## src/rtl/fir_seq_if.sv

```systemverilog
// Sample, coefficient-SRAM and MAC-control signals of the sequential FIR controller.
// slave is the controller side; master is the host/datapath side.
interface fir_seq_if #(
  parameter int NUM_TAP  = 10,
  parameter int SAMPLE_W = 3
);
  logic                          iEnSample;
  logic [SAMPLE_W-1:0]           iFirIn;
  logic                          iCoeffUpdate;
  logic                          iCsnRam;
  logic                          iWrnRam;
  logic [3:0]                    iAddrRam;
  logic [15:0]                   iWrDtRam;
  logic                          oCsn;
  logic                          oWrn;
  logic [3:0]                    oAddr;
  logic [15:0]                   oWrDt;
  logic [NUM_TAP*SAMPLE_W-1:0]   oDelay;
  logic                          oEnMul;
  logic                          oEnAddAcc;
  logic                          oMacValid;
  logic                          oBusy;

  modport slave (
    input  iEnSample, iFirIn, iCoeffUpdate, iCsnRam, iWrnRam, iAddrRam, iWrDtRam,
    output oCsn, oWrn, oAddr, oWrDt, oDelay, oEnMul, oEnAddAcc, oMacValid, oBusy
  );

  modport master (
    output iEnSample, iFirIn, iCoeffUpdate, iCsnRam, iWrnRam, iAddrRam, iWrDtRam,
    input  oCsn, oWrn, oAddr, oWrDt, oDelay, oEnMul, oEnAddAcc, oMacValid, oBusy
  );
endinterface

```

## src/rtl/fir_seq.sv

```systemverilog
// Sequential FIR controller: sample delay chain, coefficient SRAM sequencing
// and MAC enables, with a host pass-through window for coefficient updates.
module fir_seq #(
  parameter int NUM_TAP  = 10,
  parameter int SAMPLE_W = 3
) (
  input  logic     iClk12M,
  input  logic     iRst,
  fir_seq_if.slave bus
);

  localparam int         DLY_W    = NUM_TAP * SAMPLE_W;
  localparam logic [3:0] LAST_TAP = 4'(NUM_TAP - 1);

  typedef enum logic [2:0] {
    IDLE  = 3'd0,
    LOAD  = 3'd1,
    RUN   = 3'd2,
    FLUSH = 3'd3,
    DONE  = 3'd4
  } state_t;

  state_t           state_q, state_d;
  logic [3:0]       cnt_q, cnt_d;
  logic [DLY_W-1:0] delay_q, delay_d;
  logic             en_mul_q;
  logic             mac_valid_q;
  logic             busy_q;

  logic             csn_s;
  logic             wrn_s;
  logic [3:0]       addr_s;
  logic [15:0]      wrdt_s;

  // State register, tap counter and delay chain
  always_ff @(posedge iClk12M or posedge iRst) begin
    if (iRst) begin
      state_q <= IDLE;
      cnt_q   <= 4'd0;
      delay_q <= '0;
    end else begin
      state_q <= state_d;
      cnt_q   <= cnt_d;
      delay_q <= delay_d;
    end
  end

  // Next-state, counter and sample-acceptance logic
  always_comb begin
    state_d = state_q;
    cnt_d   = cnt_q;
    delay_d = delay_q;
    case (state_q)
      IDLE: begin
        if (bus.iCoeffUpdate) begin
          state_d = LOAD;
        end else if (bus.iEnSample) begin
          state_d = RUN;
          cnt_d   = 4'd0;
          delay_d = {delay_q[DLY_W-SAMPLE_W-1:0], bus.iFirIn};
        end else begin
          state_d = IDLE;
        end
      end
      LOAD: begin
        if (bus.iCoeffUpdate) begin
          state_d = LOAD;
        end else begin
          state_d = IDLE;
        end
      end
      RUN: begin
        if (cnt_q == LAST_TAP) begin
          state_d = FLUSH;
          cnt_d   = 4'd0;
        end else begin
          cnt_d   = cnt_q + 4'd1;
        end
      end
      FLUSH: begin
        state_d = DONE;
      end
      DONE: begin
        state_d = IDLE;
      end
      default: begin
        state_d = IDLE;
        cnt_d   = 4'd0;
      end
    endcase
  end

  // SRAM port: host pass-through while loading, tap-address read while running
  always_comb begin
    csn_s  = 1'b1;
    wrn_s  = 1'b1;
    addr_s = 4'd0;
    wrdt_s = 16'd0;
    case (state_q)
      LOAD: begin
        csn_s  = bus.iCsnRam;
        wrn_s  = bus.iWrnRam;
        addr_s = bus.iAddrRam;
        wrdt_s = bus.iWrDtRam;
      end
      RUN: begin
        csn_s  = 1'b0;
        addr_s = cnt_q;
      end
      default: begin
        csn_s  = 1'b1;
      end
    endcase
  end

  // MAC enables lag RUN by one cycle to match the synchronous SRAM read latency
  always_ff @(posedge iClk12M or posedge iRst) begin
    if (iRst) begin
      en_mul_q    <= 1'b0;
      mac_valid_q <= 1'b0;
      busy_q      <= 1'b0;
    end else begin
      en_mul_q    <= (state_q == RUN);
      mac_valid_q <= (state_d == DONE);
      busy_q      <= (state_d != IDLE);
    end
  end

  assign bus.oCsn      = csn_s;
  assign bus.oWrn      = wrn_s;
  assign bus.oAddr     = addr_s;
  assign bus.oWrDt     = wrdt_s;
  assign bus.oDelay    = delay_q;
  assign bus.oEnMul    = en_mul_q;
  assign bus.oEnAddAcc = en_mul_q;
  assign bus.oMacValid = mac_valid_q;
  assign bus.oBusy     = busy_q;

endmodule

```

## src/flat_wrapper.sv

```systemverilog
// flat-port wrapper written by rule: the top's interface ports become plain ports
module fir_seq_flat 
#(
  parameter int NUM_TAP  = 10,
  parameter int SAMPLE_W = 3
)
  (iClk12M, iRst, bus_iEnSample, bus_iFirIn, bus_iCoeffUpdate, bus_iCsnRam, bus_iWrnRam, bus_iAddrRam, bus_iWrDtRam, bus_oCsn, bus_oWrn, bus_oAddr, bus_oWrDt, bus_oDelay, bus_oEnMul, bus_oEnAddAcc, bus_oMacValid, bus_oBusy);
  fir_seq_if #(.NUM_TAP(NUM_TAP), .SAMPLE_W(SAMPLE_W)) bus_i ();
  input  logic iClk12M;
  input  logic iRst;
  input wire logic [$bits(bus_i.iEnSample)-1:0] bus_iEnSample;
  input wire logic [$bits(bus_i.iFirIn)-1:0] bus_iFirIn;
  input wire logic [$bits(bus_i.iCoeffUpdate)-1:0] bus_iCoeffUpdate;
  input wire logic [$bits(bus_i.iCsnRam)-1:0] bus_iCsnRam;
  input wire logic [$bits(bus_i.iWrnRam)-1:0] bus_iWrnRam;
  input wire logic [$bits(bus_i.iAddrRam)-1:0] bus_iAddrRam;
  input wire logic [$bits(bus_i.iWrDtRam)-1:0] bus_iWrDtRam;
  output wire logic [$bits(bus_i.oCsn)-1:0] bus_oCsn;
  output wire logic [$bits(bus_i.oWrn)-1:0] bus_oWrn;
  output wire logic [$bits(bus_i.oAddr)-1:0] bus_oAddr;
  output wire logic [$bits(bus_i.oWrDt)-1:0] bus_oWrDt;
  output wire logic [$bits(bus_i.oDelay)-1:0] bus_oDelay;
  output wire logic [$bits(bus_i.oEnMul)-1:0] bus_oEnMul;
  output wire logic [$bits(bus_i.oEnAddAcc)-1:0] bus_oEnAddAcc;
  output wire logic [$bits(bus_i.oMacValid)-1:0] bus_oMacValid;
  output wire logic [$bits(bus_i.oBusy)-1:0] bus_oBusy;
  assign bus_i.iEnSample = bus_iEnSample;
  assign bus_i.iFirIn = bus_iFirIn;
  assign bus_i.iCoeffUpdate = bus_iCoeffUpdate;
  assign bus_i.iCsnRam = bus_iCsnRam;
  assign bus_i.iWrnRam = bus_iWrnRam;
  assign bus_i.iAddrRam = bus_iAddrRam;
  assign bus_i.iWrDtRam = bus_iWrDtRam;
  assign bus_oCsn = bus_i.oCsn;
  assign bus_oWrn = bus_i.oWrn;
  assign bus_oAddr = bus_i.oAddr;
  assign bus_oWrDt = bus_i.oWrDt;
  assign bus_oDelay = bus_i.oDelay;
  assign bus_oEnMul = bus_i.oEnMul;
  assign bus_oEnAddAcc = bus_i.oEnAddAcc;
  assign bus_oMacValid = bus_i.oMacValid;
  assign bus_oBusy = bus_i.oBusy;
  fir_seq #(.NUM_TAP(NUM_TAP), .SAMPLE_W(SAMPLE_W)) u_core (.iClk12M(iClk12M), .iRst(iRst), .bus(bus_i));
endmodule
```

## config.mk

```make
export PLATFORM = asap7
export DESIGN_NAME = fir_seq_flat
export DESIGN_NICKNAME = d
export VERILOG_FILES = /design/src/rtl/fir_seq_if.sv /design/src/rtl/fir_seq.sv /design/src/flat_wrapper.sv
export SDC_FILE = /design/constraint.sdc
export NUM_CORES = 1
export LEC_CHECK = 0
export ABC_AREA = 0
export BUFFER_PORTS_ARGS = -buffer_cell BUFx3_ASAP7_75t_R
export CAP_MARGIN = 30
export CORE_MARGIN = 2
export CORE_UTILIZATION = 45
export CORNER = BC
export CTS_CLUSTER_SIZE = 28
export DETAILED_ROUTE_END_ITERATION = 8
export PLACE_DENSITY_LB_ADDON = 0.08
export RECOVER_POWER = 25
export SLEW_MARGIN = 5
export SYNTH_ARGS = -nofsm -noshare
export SYNTH_HDL_FRONTEND = slang
export SYNTH_SLANG_ARGS = --single-unit
```

## constraint.sdc

```tcl
# times in ps, capacitances in fF
create_clock -name iClk12M -period 160 [get_ports iClk12M]
set_input_delay 24 -clock iClk12M [delete_from_list [all_inputs] [get_ports iClk12M]]
set_output_delay 24 -clock iClk12M [all_outputs]
set_load 5 [all_outputs]
```

## asap7_excerpts/config.mk

```make
# From asap7/config.mk (excerpt)
# The design's config.mk overrides what is set with ?=.
export DONT_USE_CELLS          = *x1p*_ASAP7* *xp*_ASAP7*
export DONT_USE_CELLS          += SDF* ICG*
export PLACE_DENSITY ?= 0.60
export MIN_ROUTING_LAYER       ?= M2
export MIN_CLK_ROUTING_LAYER   ?= M4
export MAX_ROUTING_LAYER       ?= M7
```

## asap7_excerpts/tech.lef

```lef
# From asap7/lef/asap7_tech_1x_201209.lef (excerpt)
LAYER M2
  TYPE ROUTING ;
  DIRECTION HORIZONTAL ;
  WIDTH 0.018 ;
  PITCH 0.045 0.036 ;
END M2
LAYER M3
  TYPE ROUTING ;
  DIRECTION VERTICAL ;
  PITCH 0.036 ;
  WIDTH 0.018 ;
END M3
LAYER M4
  TYPE ROUTING ;
  DIRECTION HORIZONTAL ;
  PITCH 0.048 ;
  WIDTH 0.024 ;
END M4
LAYER M5
  TYPE ROUTING ;
  DIRECTION VERTICAL ;
  PITCH 0.048 ;
  WIDTH 0.024 ;
END M5
LAYER M6
  TYPE ROUTING ;
  DIRECTION HORIZONTAL ;
  PITCH 0.064 ;
  WIDTH 0.032 ;
END M6
LAYER M7
  TYPE ROUTING ;
  DIRECTION VERTICAL ;
  PITCH 0.064 ;
  WIDTH 0.032 ;
  TYPE ROUTING ;
  DIRECTION VERTICAL ;
END M7
# From asap7/lef/asap7sc7p5t_28_R_1x_220121a.lef (excerpt)
SITE asap7sc7p5t
  CLASS CORE ;
  SIZE 0.054 BY 0.270 ;
END asap7sc7p5t
```

## asap7_excerpts/setRC.tcl

```tcl
# From asap7/setRC.tcl (excerpt)
# kohm/um and fF/um, for estimates until the routed wires are extracted.
set_layer_rc -layer M2 -resistance 4.62311E-02 -capacitance 1.84542E-01
set_layer_rc -layer M3 -resistance 3.63251E-02 -capacitance 1.53955E-01
set_layer_rc -layer M4 -resistance 2.03083E-02 -capacitance 1.89434E-01
set_layer_rc -layer M5 -resistance 1.93005E-02 -capacitance 1.71593E-01
set_layer_rc -layer M6 -resistance 1.18619E-02 -capacitance 1.76146E-01
set_layer_rc -layer M7 -resistance 1.25311E-02 -capacitance 1.47030E-01
set_wire_rc -signal -resistance 3.23151E-02 -capacitance 1.73323E-01
set_wire_rc -clock -resistance 5.13971E-02 -capacitance 1.44549E-01
```

## asap7_excerpts/cells.lib

```liberty
/* Excerpt of the cell library that the flow read, with its values unchanged. Cells: for some kinds
   of gate, the type with the most total area after synthesis of the first run. It also covers part
   of the worst setup path after synthesis of the first run. Some of that path's arcs have their
   delay table, with only the index points near the path's slews and loads. Of an arc's conditions,
   only those that set its delay on the path are kept. All files have the units and conditions of
   the first. Everything else is left out. */
/* asap7/lib/NLDM/asap7sc7p5t_AO_RVT_FF_nldm_211120.lib.gz */
library (asap7sc7p5t_AO_RVT_FF_nldm_211120) {
  delay_model : table_lookup;
  capacitive_load_unit (1,ff);
  leakage_power_unit : "1pW";
  time_unit : "1ps";
  voltage_unit : "1V";
  input_threshold_pct_fall : 50;
  input_threshold_pct_rise : 50;
  nom_temperature : 0;
  nom_voltage : 0.77;
  output_threshold_pct_fall : 50;
  output_threshold_pct_rise : 50;
  slew_lower_threshold_pct_fall : 10;
  slew_lower_threshold_pct_rise : 10;
  slew_upper_threshold_pct_fall : 90;
  slew_upper_threshold_pct_rise : 90;
  operating_conditions (PVT_0P77V_0C) {
    process : 1;
    temperature : 0;
    voltage : 0.77;
  }
  lu_table_template (delay_template_7x7_x1) {
    variable_1 : input_net_transition;
    variable_2 : total_output_net_capacitance;
  }
  cell (AO22x1_ASAP7_75t_R) {
    area : 0.13122;
    pin (Y) {
      direction : output;
      function : "(A1 * A2) + (B1 * B2)";
      timing () {
        related_pin : "B1";
        timing_sense : positive_unate;
        timing_type : combinational;
        when : "(!A1 * A2 * B2)";
        cell_fall (delay_template_7x7_x1) {
          index_1 ("5, 10, 20, 40");
          index_2 ("2.88, 5.76, 11.52");
          values ( \
            "24.2617, 31.3879, 44.9181", \
            "25.6709, 32.7941, 46.324", \
            "28.7521, 35.8788, 49.4147", \
            "34.1575, 41.3251, 54.7311" \
          );
        }
      }
    }
    pin (A1) {
      direction : input;
      capacitance : 0.415121;
    }
    pin (A2) {
      direction : input;
      capacitance : 0.451093;
    }
    pin (B1) {
      direction : input;
      capacitance : 0.439486;
    }
    pin (B2) {
      direction : input;
      capacitance : 0.466129;
    }
  }
}
/* asap7/lib/NLDM/asap7sc7p5t_INVBUF_RVT_FF_nldm_220122.lib.gz */
library (asap7sc7p5t_INVBUF_RVT_FF_nldm_211120) {
  lu_table_template (delay_template_7x7_x1) {
    variable_1 : input_net_transition;
    variable_2 : total_output_net_capacitance;
  }
  cell (BUFx2_ASAP7_75t_R) {
    area : 0.0729;
    pin (Y) {
      direction : output;
      function : "A";
      timing () {
        related_pin : "A";
        timing_sense : positive_unate;
        timing_type : combinational;
        cell_fall (delay_template_7x7_x1) {
          index_1 ("5, 10, 20");
          index_2 ("2.88, 5.76");
          values ( \
            "15.6055, 19.421", \
            "17.2451, 21.0313", \
            "20.3794, 24.1683" \
          );
        }
      }
    }
    pin (A) {
      direction : input;
      capacitance : 0.577042;
    }
  }
  cell (INVx1_ASAP7_75t_R) {
    area : 0.04374;
    leakage_power () {
      value : 32.6162;
    }
    pin (Y) {
      direction : output;
      function : "!A";
    }
    pin (A) {
      direction : input;
      capacitance : 0.683716;
    }
  }
}
/* asap7/lib/NLDM/asap7sc7p5t_OA_RVT_FF_nldm_211120.lib.gz */
library (asap7sc7p5t_OA_RVT_FF_nldm_211120) {
  cell (OA21x2_ASAP7_75t_R) {
    area : 0.10206;
    leakage_power () {
      value : 118.393;
    }
    pin (Y) {
      direction : output;
      function : "(A1 * B) + (A2 * B)";
    }
    pin (A1) {
      direction : input;
      capacitance : 0.618357;
    }
    pin (A2) {
      direction : input;
      capacitance : 0.64849;
    }
    pin (B) {
      direction : input;
      capacitance : 0.636321;
    }
  }
}
/* asap7/lib/NLDM/asap7sc7p5t_SIMPLE_RVT_FF_nldm_211120.lib.gz */
library (asap7sc7p5t_SIMPLE_RVT_FF_nldm_250407) {
  lu_table_template (delay_template_7x7) {
    variable_1 : input_net_transition;
    variable_2 : total_output_net_capacitance;
  }
  cell (NAND2x1_ASAP7_75t_R) {
    area : 0.08748;
    cell_leakage_power : 73.0228;
    leakage_power () {
      value : 73.0228;
    }
    pin (Y) {
      direction : output;
      function : "(!A) + (!B)";
      timing () {
        related_pin : "A";
        timing_sense : negative_unate;
        timing_type : combinational;
        cell_rise (delay_template_7x7) {
          index_1 ("20, 40");
          index_2 ("1.44, 2.88");
          values ( \
            "14.6909, 18.764", \
            "19.5726, 24.8797" \
          );
        }
      }
    }
    pin (A) {
      direction : input;
      capacitance : 1.07898;
    }
    pin (B) {
      direction : input;
      capacitance : 1.08055;
    }
  }
  cell (NOR2x1_ASAP7_75t_R) {
    area : 0.08748;
    pin (Y) {
      direction : output;
      function : "(!A * !B)";
      timing () {
        related_pin : "B";
        timing_sense : negative_unate;
        timing_type : combinational;
        cell_fall (delay_template_7x7) {
          index_1 ("10, 20, 40");
          index_2 ("1.44, 2.88, 5.76");
          values ( \
            "9.07232, 12.5792, 19.3799", \
            "11.4265, 15.6103, 22.5113", \
            "14.5169, 20.0074, 28.5541" \
          );
        }
      }
    }
    pin (A) {
      direction : input;
      capacitance : 1.08944;
    }
    pin (B) {
      direction : input;
      capacitance : 1.10419;
    }
  }
}
/* asap7/lib/NLDM/asap7sc7p5t_SEQ_RVT_FF_nldm_220123.lib */
library (asap7sc7p5t_SEQ_RVT_FF_nldm_220123) {
  lu_table_template (delay_template_7x7) {
    variable_1 : input_net_transition;
    variable_2 : total_output_net_capacitance;
  }
  cell (DFFASRHQNx1_ASAP7_75t_R) {
    area : 0.37908;
    leakage_power () {
      value : 190.671;
    }
    pin (QN) {
      direction : output;
      function : "IQN";
      timing () {
        related_pin : "CLK";
        timing_sense : non_unate;
        timing_type : rising_edge;
        cell_fall (delay_template_7x7) {
          index_1 ("5, 10");
          index_2 ("2.88, 5.76, 11.52");
          values ( \
            "46.7566, 56.3899, 71.9257", \
            "48.2945, 57.9249, 73.4601" \
          );
        }
      }
    }
    pin (CLK) {
      direction : input;
      capacitance : 0.503152;
    }
    pin (D) {
      direction : input;
      capacitance : 0.623429;
    }
    pin (RESETN) {
      direction : input;
      capacitance : 0.802909;
    }
    pin (SETN) {
      direction : input;
      capacitance : 1.16446;
    }
    ff (IQN,IQNN) {
      clear : "!SETN";
      clocked_on : "CLK";
      next_state : "!D";
      preset : "!RESETN";
    }
  }
}
```

Cells and area after synthesis of the first run, for the excerpt's cell types

Instances and area:

| library cell                  | count | area of all instances (µm²) |
|---|---|---|
| DFFASRHQNx1                   | 39    | 14.784 |
| OA21x2                        | 31    | 3.164 |
| NAND2x1                       | 33    | 2.887 |
| INVx1                         | 42    | 1.837 |
| AO22x1                        | 3     | 0.394 |
| NOR2x1                        | 4     | 0.350 |
| BUFx2                         | 3     | 0.219 |
| types not in the excerpt (19) | 54    | 6.313 |
| all cells                     | 209   | 29.947 |

Worst setup path after synthesis of the first run, arc by arc

Ideal clock, no wire load.

Path type: register to output
Clock arrival at the launching flip-flop: 0.0 ps

Arc by arc:

| library cell | pins    | transitions | input transition (ps) | output load (fF) | arc delay (ps) |
|---|---|---|---|---|---|
| DFFASRHQNx1  | CLK->QN | rise->fall  | 0.0                   | 5.19             | 53.0 |
| NAND2x1      | A->Y    | fall->rise  | 37.8                  | 2.34             | 22.3 |
| NOR2x1       | B->Y    | rise->fall  | 25.6                  | 1.59             | 12.8 |
| BUFx2        | A->Y    | fall->fall  | 14.4                  | 5.54             | 22.1 |
| AO22x1       | B1->Y   | fall->fall  | 16.8                  | 5.00             | 33.0 |

Arrival: 143.1 ps
Required time: 136.0 ps
Path slack: -7.1 ps

==> results of run 1 <==
[cells in the mapped netlist, drive strengths merged, types with 3 or more instances]
| library cell | count | share of area (%) |
|---|---|---|
| AND2 | 17 | 5.0 |
| AND3 | 6 | 1.8 |
| AO21 | 4 | 1.2 |
| AO22 | 3 | 1.3 |
| BUF | 12 | 6.5 |
| DFFASRHQN | 39 | 49 |
| INV | 43 | 6.3 |
| NAND2 | 33 | 9.6 |
| NOR2 | 4 | 1.2 |
| OA21 | 31 | 11 |
| OR3 | 3 | 0.88 |
[cell type report]
type                    count  area, sq um  share of cell area, %
flip-flops and latches     39         14.8                   32.0
repair buffers            124         13.2                   28.6
multi-input cells         115         12.1                   26.1
inverters                  43         1.98                   4.29
tie cells                  39         1.71                   3.69
well taps                  58         1.69                   3.66
clock buffers               8        0.744                   1.61
[registers in the layout (all words and copies together) (netlist names)]
| name | count |
|---|---|
| u_core.bus.oDelay | 30 |
| u_core.cnt_q | 4 |
| u_core.bus.oMacValid | 1 |
| u_core.state_q | 2 |
| u_core.bus.oBusy | 1 |
| u_core.bus.oEnAddAcc | 1 |
[per-layer routing]
metal	routed length, um	GRT usage [%]
M2	250	11.7
M5	54	2.52
M7	0	0
M6	0	0
M3	373	12.7
M4	72	3.04
[worst min-delay path by stage]
stage / from / to / slack, ps / depth (start not counted)
after floorplan: bus_iFirIn[0] / u_core.bus.oDelay[0]$_DFFE_PP0P_ / 29 / 1
after detailed placement: bus_iFirIn[2] / u_core.bus.oDelay[2]$_DFFE_PP0P_ / 40 / 2
after global placement: bus_iFirIn[2] / u_core.bus.oDelay[2]$_DFFE_PP0P_ / 39 / 2
final: bus_iFirIn[2] / u_core.bus.oDelay[2]$_DFFE_PP0P_ / 8 / 3
after global routing: bus_iFirIn[2] / u_core.bus.oDelay[2]$_DFFE_PP0P_ / 5 / 3
after CTS: bus_iFirIn[2] / u_core.bus.oDelay[2]$_DFFE_PP0P_ / 7 / 3
[what timing repair did]
action,4_1_cts,5_1_grt
setup endpoints to repair,46,58
pin swaps,11,6
hold buffers,4,0
cloned,9,0
setup buffers,12,2
hold endpoints to repair,4,0
resized for setup,81,11
[power by group through the flow]
stage	combinational [mW]	clock, mW	sequential [mW]
2_1_floorplan	0.857	0	0.687
6_report	1.44	0.219	0.678
5_1_grt	1.50	0.234	0.687
3_3_place_gp	1.24	0	0.688
3_5_place_dp	1.25	0	0.689
4_1_cts	1.45	0.221	0.677
[cells by family after synthesis]
logic type / after synthesis
flops: 39
compound gates: 45
simple gates: 69
other cells: 1
buf+inv: 55
[critical path, delay by kind of cell (launching register included)]
family	cells	cell delay [ps]
simple gates	2	33
compound gates	1	19
flops	1	53
buf+inv	2	33
==> flow_summary.ini, run 1 <==
[final_layout]
final_util_pct = 72.8
layout.nets = 396
syn_to_final_growth_pct = 54.2
drive_gt1_share_pct = 54.3
final_cell_area_sq_um = 46.2
fillers = 358
antenna_cells = 0
layout_common_cells = BUFx3, INVx1, BUFx6f, DFFASRHQNx1, TIEHIx1
final_common_cell = BUFx3
final_cells = 426

[setup_path]
crit_top_cell = BUFx6f
arrival_ps = 179
cp_max_fo = 6
cp_slowest_cell = DFFASRHQNx1
crit_end = bus_oAddr[3]
endpoint_kind = output port
critPathKind = flip-flop to output port
rr_worst_depth = 7
critPathLaunch = u_core.state_q[1]$_DFF_PP0_
crit_required_ps = 136
start_kind = flip-flop
r2r_slack_ps = -17
reg2reg_to = u_core.bus.oDelay[1]$_DFFE_PP0P_
worstReg2RegStart = u_core.state_q[0]$_DFF_PP0_
crit_path_max_incr_delay_ps = 53
crit_chain = NAND2x1 > NOR2x1 > BUFx6f > AO22x2 > BUFx6f

[logic_synthesis]
seq_area_frac_synth_pct = 49.4
async_flop_share_pct = 100
synthCells = 209
avgSynthCellArea_sq_um = 0.143
ys.flop_type = DFFASRHQNx1
synth_simple_gate_area_share_pct = 21.1
synthAdderAreaFrac_pct = 0
ys_ff_latch = 39
synth_compound_area_share_pct = 16.6
yosys_warnings = 1
synth_area_sq_um = 29.9
synthDistinctLibCells = 26
synth-xor-area-share_pct = 0
synth_comb_area_leader = simple AND/OR/NAND/NOR gates

[power]
p_seq_share_pct = 29.0
p_sw_uw = 955
p_int_mw = 1.39
p_per_area_nw_per_um2 = 50700
pwr-share-comb_pct = 61.7
p_sw_share_pct = 40.8
p_total_mw = 2.34
cellLeakagePower_nw = 30.7
clockPowerShare_pct = 9.3
vdd_drop_max_uv = 9390

[timing]
finalHoldViolations = 0
finalSetupTns_ps = -1207
setup_violations = 58
relSlewSlack_pct = 57.3
hold-worst-slack_ps = 7.96
rsz0062_at_grt = true
fin_worst_skew_ps = 2.89
timing.final.ws_setup_ps = -43.1
max_slew.worst_pin.slew_ps = 137
fmax_ghz = 4.92
min_period_ps = 203
fin_crit_sh_pct = 127
maxSlewViolCount = 0

[hold_path]
hold_path.class = input port to flip-flop

[die]
pin_count = 85
die_w_um = 12.2
core-area_sq_um = 63.4
dieHeight_um = 12.2
initial_utilization_pct = 47.2
die_area_sq_um = 148
rows = 29

[flow_run]
max-cap-violations = 0

[clock_tree]
cts_root_buf = BUFx2
cts_tree = built
max-clock-path-buffers = 2
clk_pin_slew_ps = 26
clkLatencyLatePin_ps = 39
cts_buffers = 5
cts.sinks = 39
htreeDepth = 2

[global_route]
overflow = 0
track_usage_pct = 6.14
grt_pass1_wl_um = 1180
first_global_vias = 2328
grt_max_degree = 40

[placed_design]
place_ws_ps = -3.75
placed_area_sq_um = 40.7
place.gp.congestion = 0.540
dp_hpwl_um = 538
placed_cells = 395
port_buffers = 84

[outcome]
status = finished, violations left
violations = setup timing

[route]
antenna_left = 0
dr.pass1.iters = 3
drc = 0
drtIter0Drc = 78
wl_um = 751
wl_per_cell_um = 1.76
viasPerCell = 5.60
vias = 2384
Note: power is estimated with default switching activity, not from simulation.
==> inputs of run 2 (changes only) <==
--- a/config.mk
+++ b/config.mk
@@ -13,7 +13,7 @@
 export CORNER = BC
 export CTS_CLUSTER_SIZE = 28
 export DETAILED_ROUTE_END_ITERATION = 8
-export PLACE_DENSITY_LB_ADDON = 0.08
+export PLACE_DENSITY = 0.78
 export RECOVER_POWER = 25
 export SLEW_MARGIN = 5
 export SYNTH_ARGS = -nofsm -noshare
==> run 2 against run 1 <==
The flow still finishes with violations (setup timing). Global-route usage fell by 0.56 points. Via count fell by 2.8%. Clock-buffer cell count fell by 2. Routed wire length fell by 5.5%. Critical path depth did not move. Largest cell class unchanged. Fmax rose by 0.98%. Sequential power fell by 0.7%.
==> flow_summary.ini, run 2 (synthesized netlist as in run 1, its figures left out) <==
[clock_tree]
cts.sinks = 39
max-clock-path-buffers = 2
cts_buffers = 5
clk_pin_slew_ps = 25
cts_tree = built
htreeDepth = 2
cts_root_buf = BUFx2
clkLatencyLatePin_ps = 38

[setup_path]
endpoint_kind = output port
crit_required_ps = 136
start_kind = flip-flop
cp_slowest_cell = DFFASRHQNx1
crit_chain = NAND2x1 > NOR2x1 > BUFx6f > AO22x1 > BUFx3
cp_max_fo = 11
arrival_ps = 177
critPathKind = flip-flop to output port
worstReg2RegStart = u_core.bus.oMacValid$_DFF_PP0_
critPathLaunch = u_core.state_q[1]$_DFF_PP0_
crit_path_max_incr_delay_ps = 54

[route]
drtIter0Drc = 67
antenna_left = 0
wl_m3_um = 336
routed-wl-m4_um = 77
wl_um = 710
wl_m2_um = 228
vias = 2318
dr.pass1.iters = 2
wl_per_cell_um = 1.70
viasPerCell = 5.56
drc = 0

[final_layout]
layout_common_cells = BUFx3, INVx1, DFFASRHQNx1, TIEHIx1
syn_to_final_growth_pct = 46.7
antenna_cells = 0
drive_gt1_share_pct = 52.4
layout.nets = 388
largest_reg_flops = 30
final_common_cell = BUFx3
fillers = 358

[timing]
relSlewSlack_pct = 58.6
finalSetupTns_ps = -1281
min_period_ps = 201
setup_violations = 55
fmax_ghz = 4.97
rsz0062_at_grt = true
maxSlewViolCount = 0
fin_worst_skew_ps = 3.22
fin_crit_sh_pct = 126
max_slew.worst_pin.slew_ps = 132
finalHoldViolations = 0
timing.final.ws_setup_ps = -41.1

[power]
vdd_drop_max_uv = 9710
p_per_area_nw_per_um2 = 49900
p_total_mw = 2.19
cellLeakagePower_nw = 28.1

[placed_design]
place.gp.congestion = 0.541
port_buffers = 84
dp_hpwl_um = 534

[global_route]
grt_pass1_wl_um = 1080
grt_max_degree = 40
track_usage_pct = 5.57
first_global_vias = 2197
overflow = 0

[die]
die_w_um = 12.2
core-area_sq_um = 63.4
dieHeight_um = 12.2
pin_count = 85
rows = 29
initial_utilization_pct = 47.2
die_area_sq_um = 148

[hold_path]
min_from = bus_iFirIn[2]
hold_path.class = input port to flip-flop

[outcome]
status = finished, violations left
violations = setup timing

[flow_run]
max-cap-violations = 0
-- run 2: changes by cell type in the layout (fill, tap and decap cells not counted), sizes merged --
cell,previous run,this run
AND5,2,1
INV,43,44
BUF,132,123
-- run 2: area by class of cell --
class / instances / area (sq um) / share of cell area (%)
flip-flops and latches: 39 / 14.8 / 33.6
repair buffers: 117 / 11.8 / 26.9
multi-input cells: 114 / 11.5 / 26.1
inverters: 43 / 1.94 / 4.41
tie cells: 39 / 1.71 / 3.88
well taps: 58 / 1.69 / 3.85
clock buffers: 6 / 0.437 / 0.995
clock inverters: 1 / 0.0729 / 0.166
-- run 2: power breakdown --
group,internal (mW),switching [mW]
clock,0.0538,0.114
sequential,0.569,0.104
combinational,0.649,0.702
-- run 2: worst max-delay path: cells and delay by family (launching register included) --
family                 cells  cell delay, ps
DFF                        1              54
buffers and inverters      2              34
and+or+nand+nor            2              30
AOI/OAI and AO/OA          1              20
-- run 2: final timing paths --
kind	slack [ps]	end	cells past startpoint
worst max-delay path	-41	bus_oAddr[3]	5
worst min-delay path	9	u_core.bus.oDelay[2]$_DFFE_PP0P_	3
worst max register to register	-16	u_core.bus.oDelay[29]$_DFFE_PP0P_	5
worst min register to register	46	u_core.bus.oDelay[16]$_DFFE_PP0P_	2
max in group asynchronous	110	u_core.bus.oDelay[24]$_DFFE_PP0P_	3
min in group asynchronous	20	u_core.bus.oDelay[21]$_DFFE_PP0P_	3
-- run 2: through the flow --
stage | setup slack, ps | hold WS [ps] | instances | instance area, sq um | util [%]
floorplan | -0.320 | 28.9 | 247 | 31.6 | -
global placement | -6.03 | 39.5 | 393 | 40.4 | 63.7
detailed placement | -6.76 | 39.6 | 393 | 40.4 | 63.7
CTS | -41.2 | 0.352 | 408 | 42.7 | 67.3
global route | -49.3 | 5.82 | 417 | 43.9 | 69.3
finish | -41.1 | 8.78 | 417 | 43.9 | 69.3
-- run 2: metal layers --
layer,up-vias,GRT usage [%],part of all wire [%]
M2,1191,9.91,32
M3,161,11.3,47
M7,-,0,0
M4,61,3.07,11
M1,905,-,-
M5,0,3.10,9.4
M6,0,0,0
-- run 2: timing repair --
item                       CTS  global route
gates cloned                 2             5
setup endpoints to repair   30            58
pin swaps                    6             4
resized for setup           45            12
hold buffers                 3             1
setup buffers                4             4
hold endpoints to repair     3             1
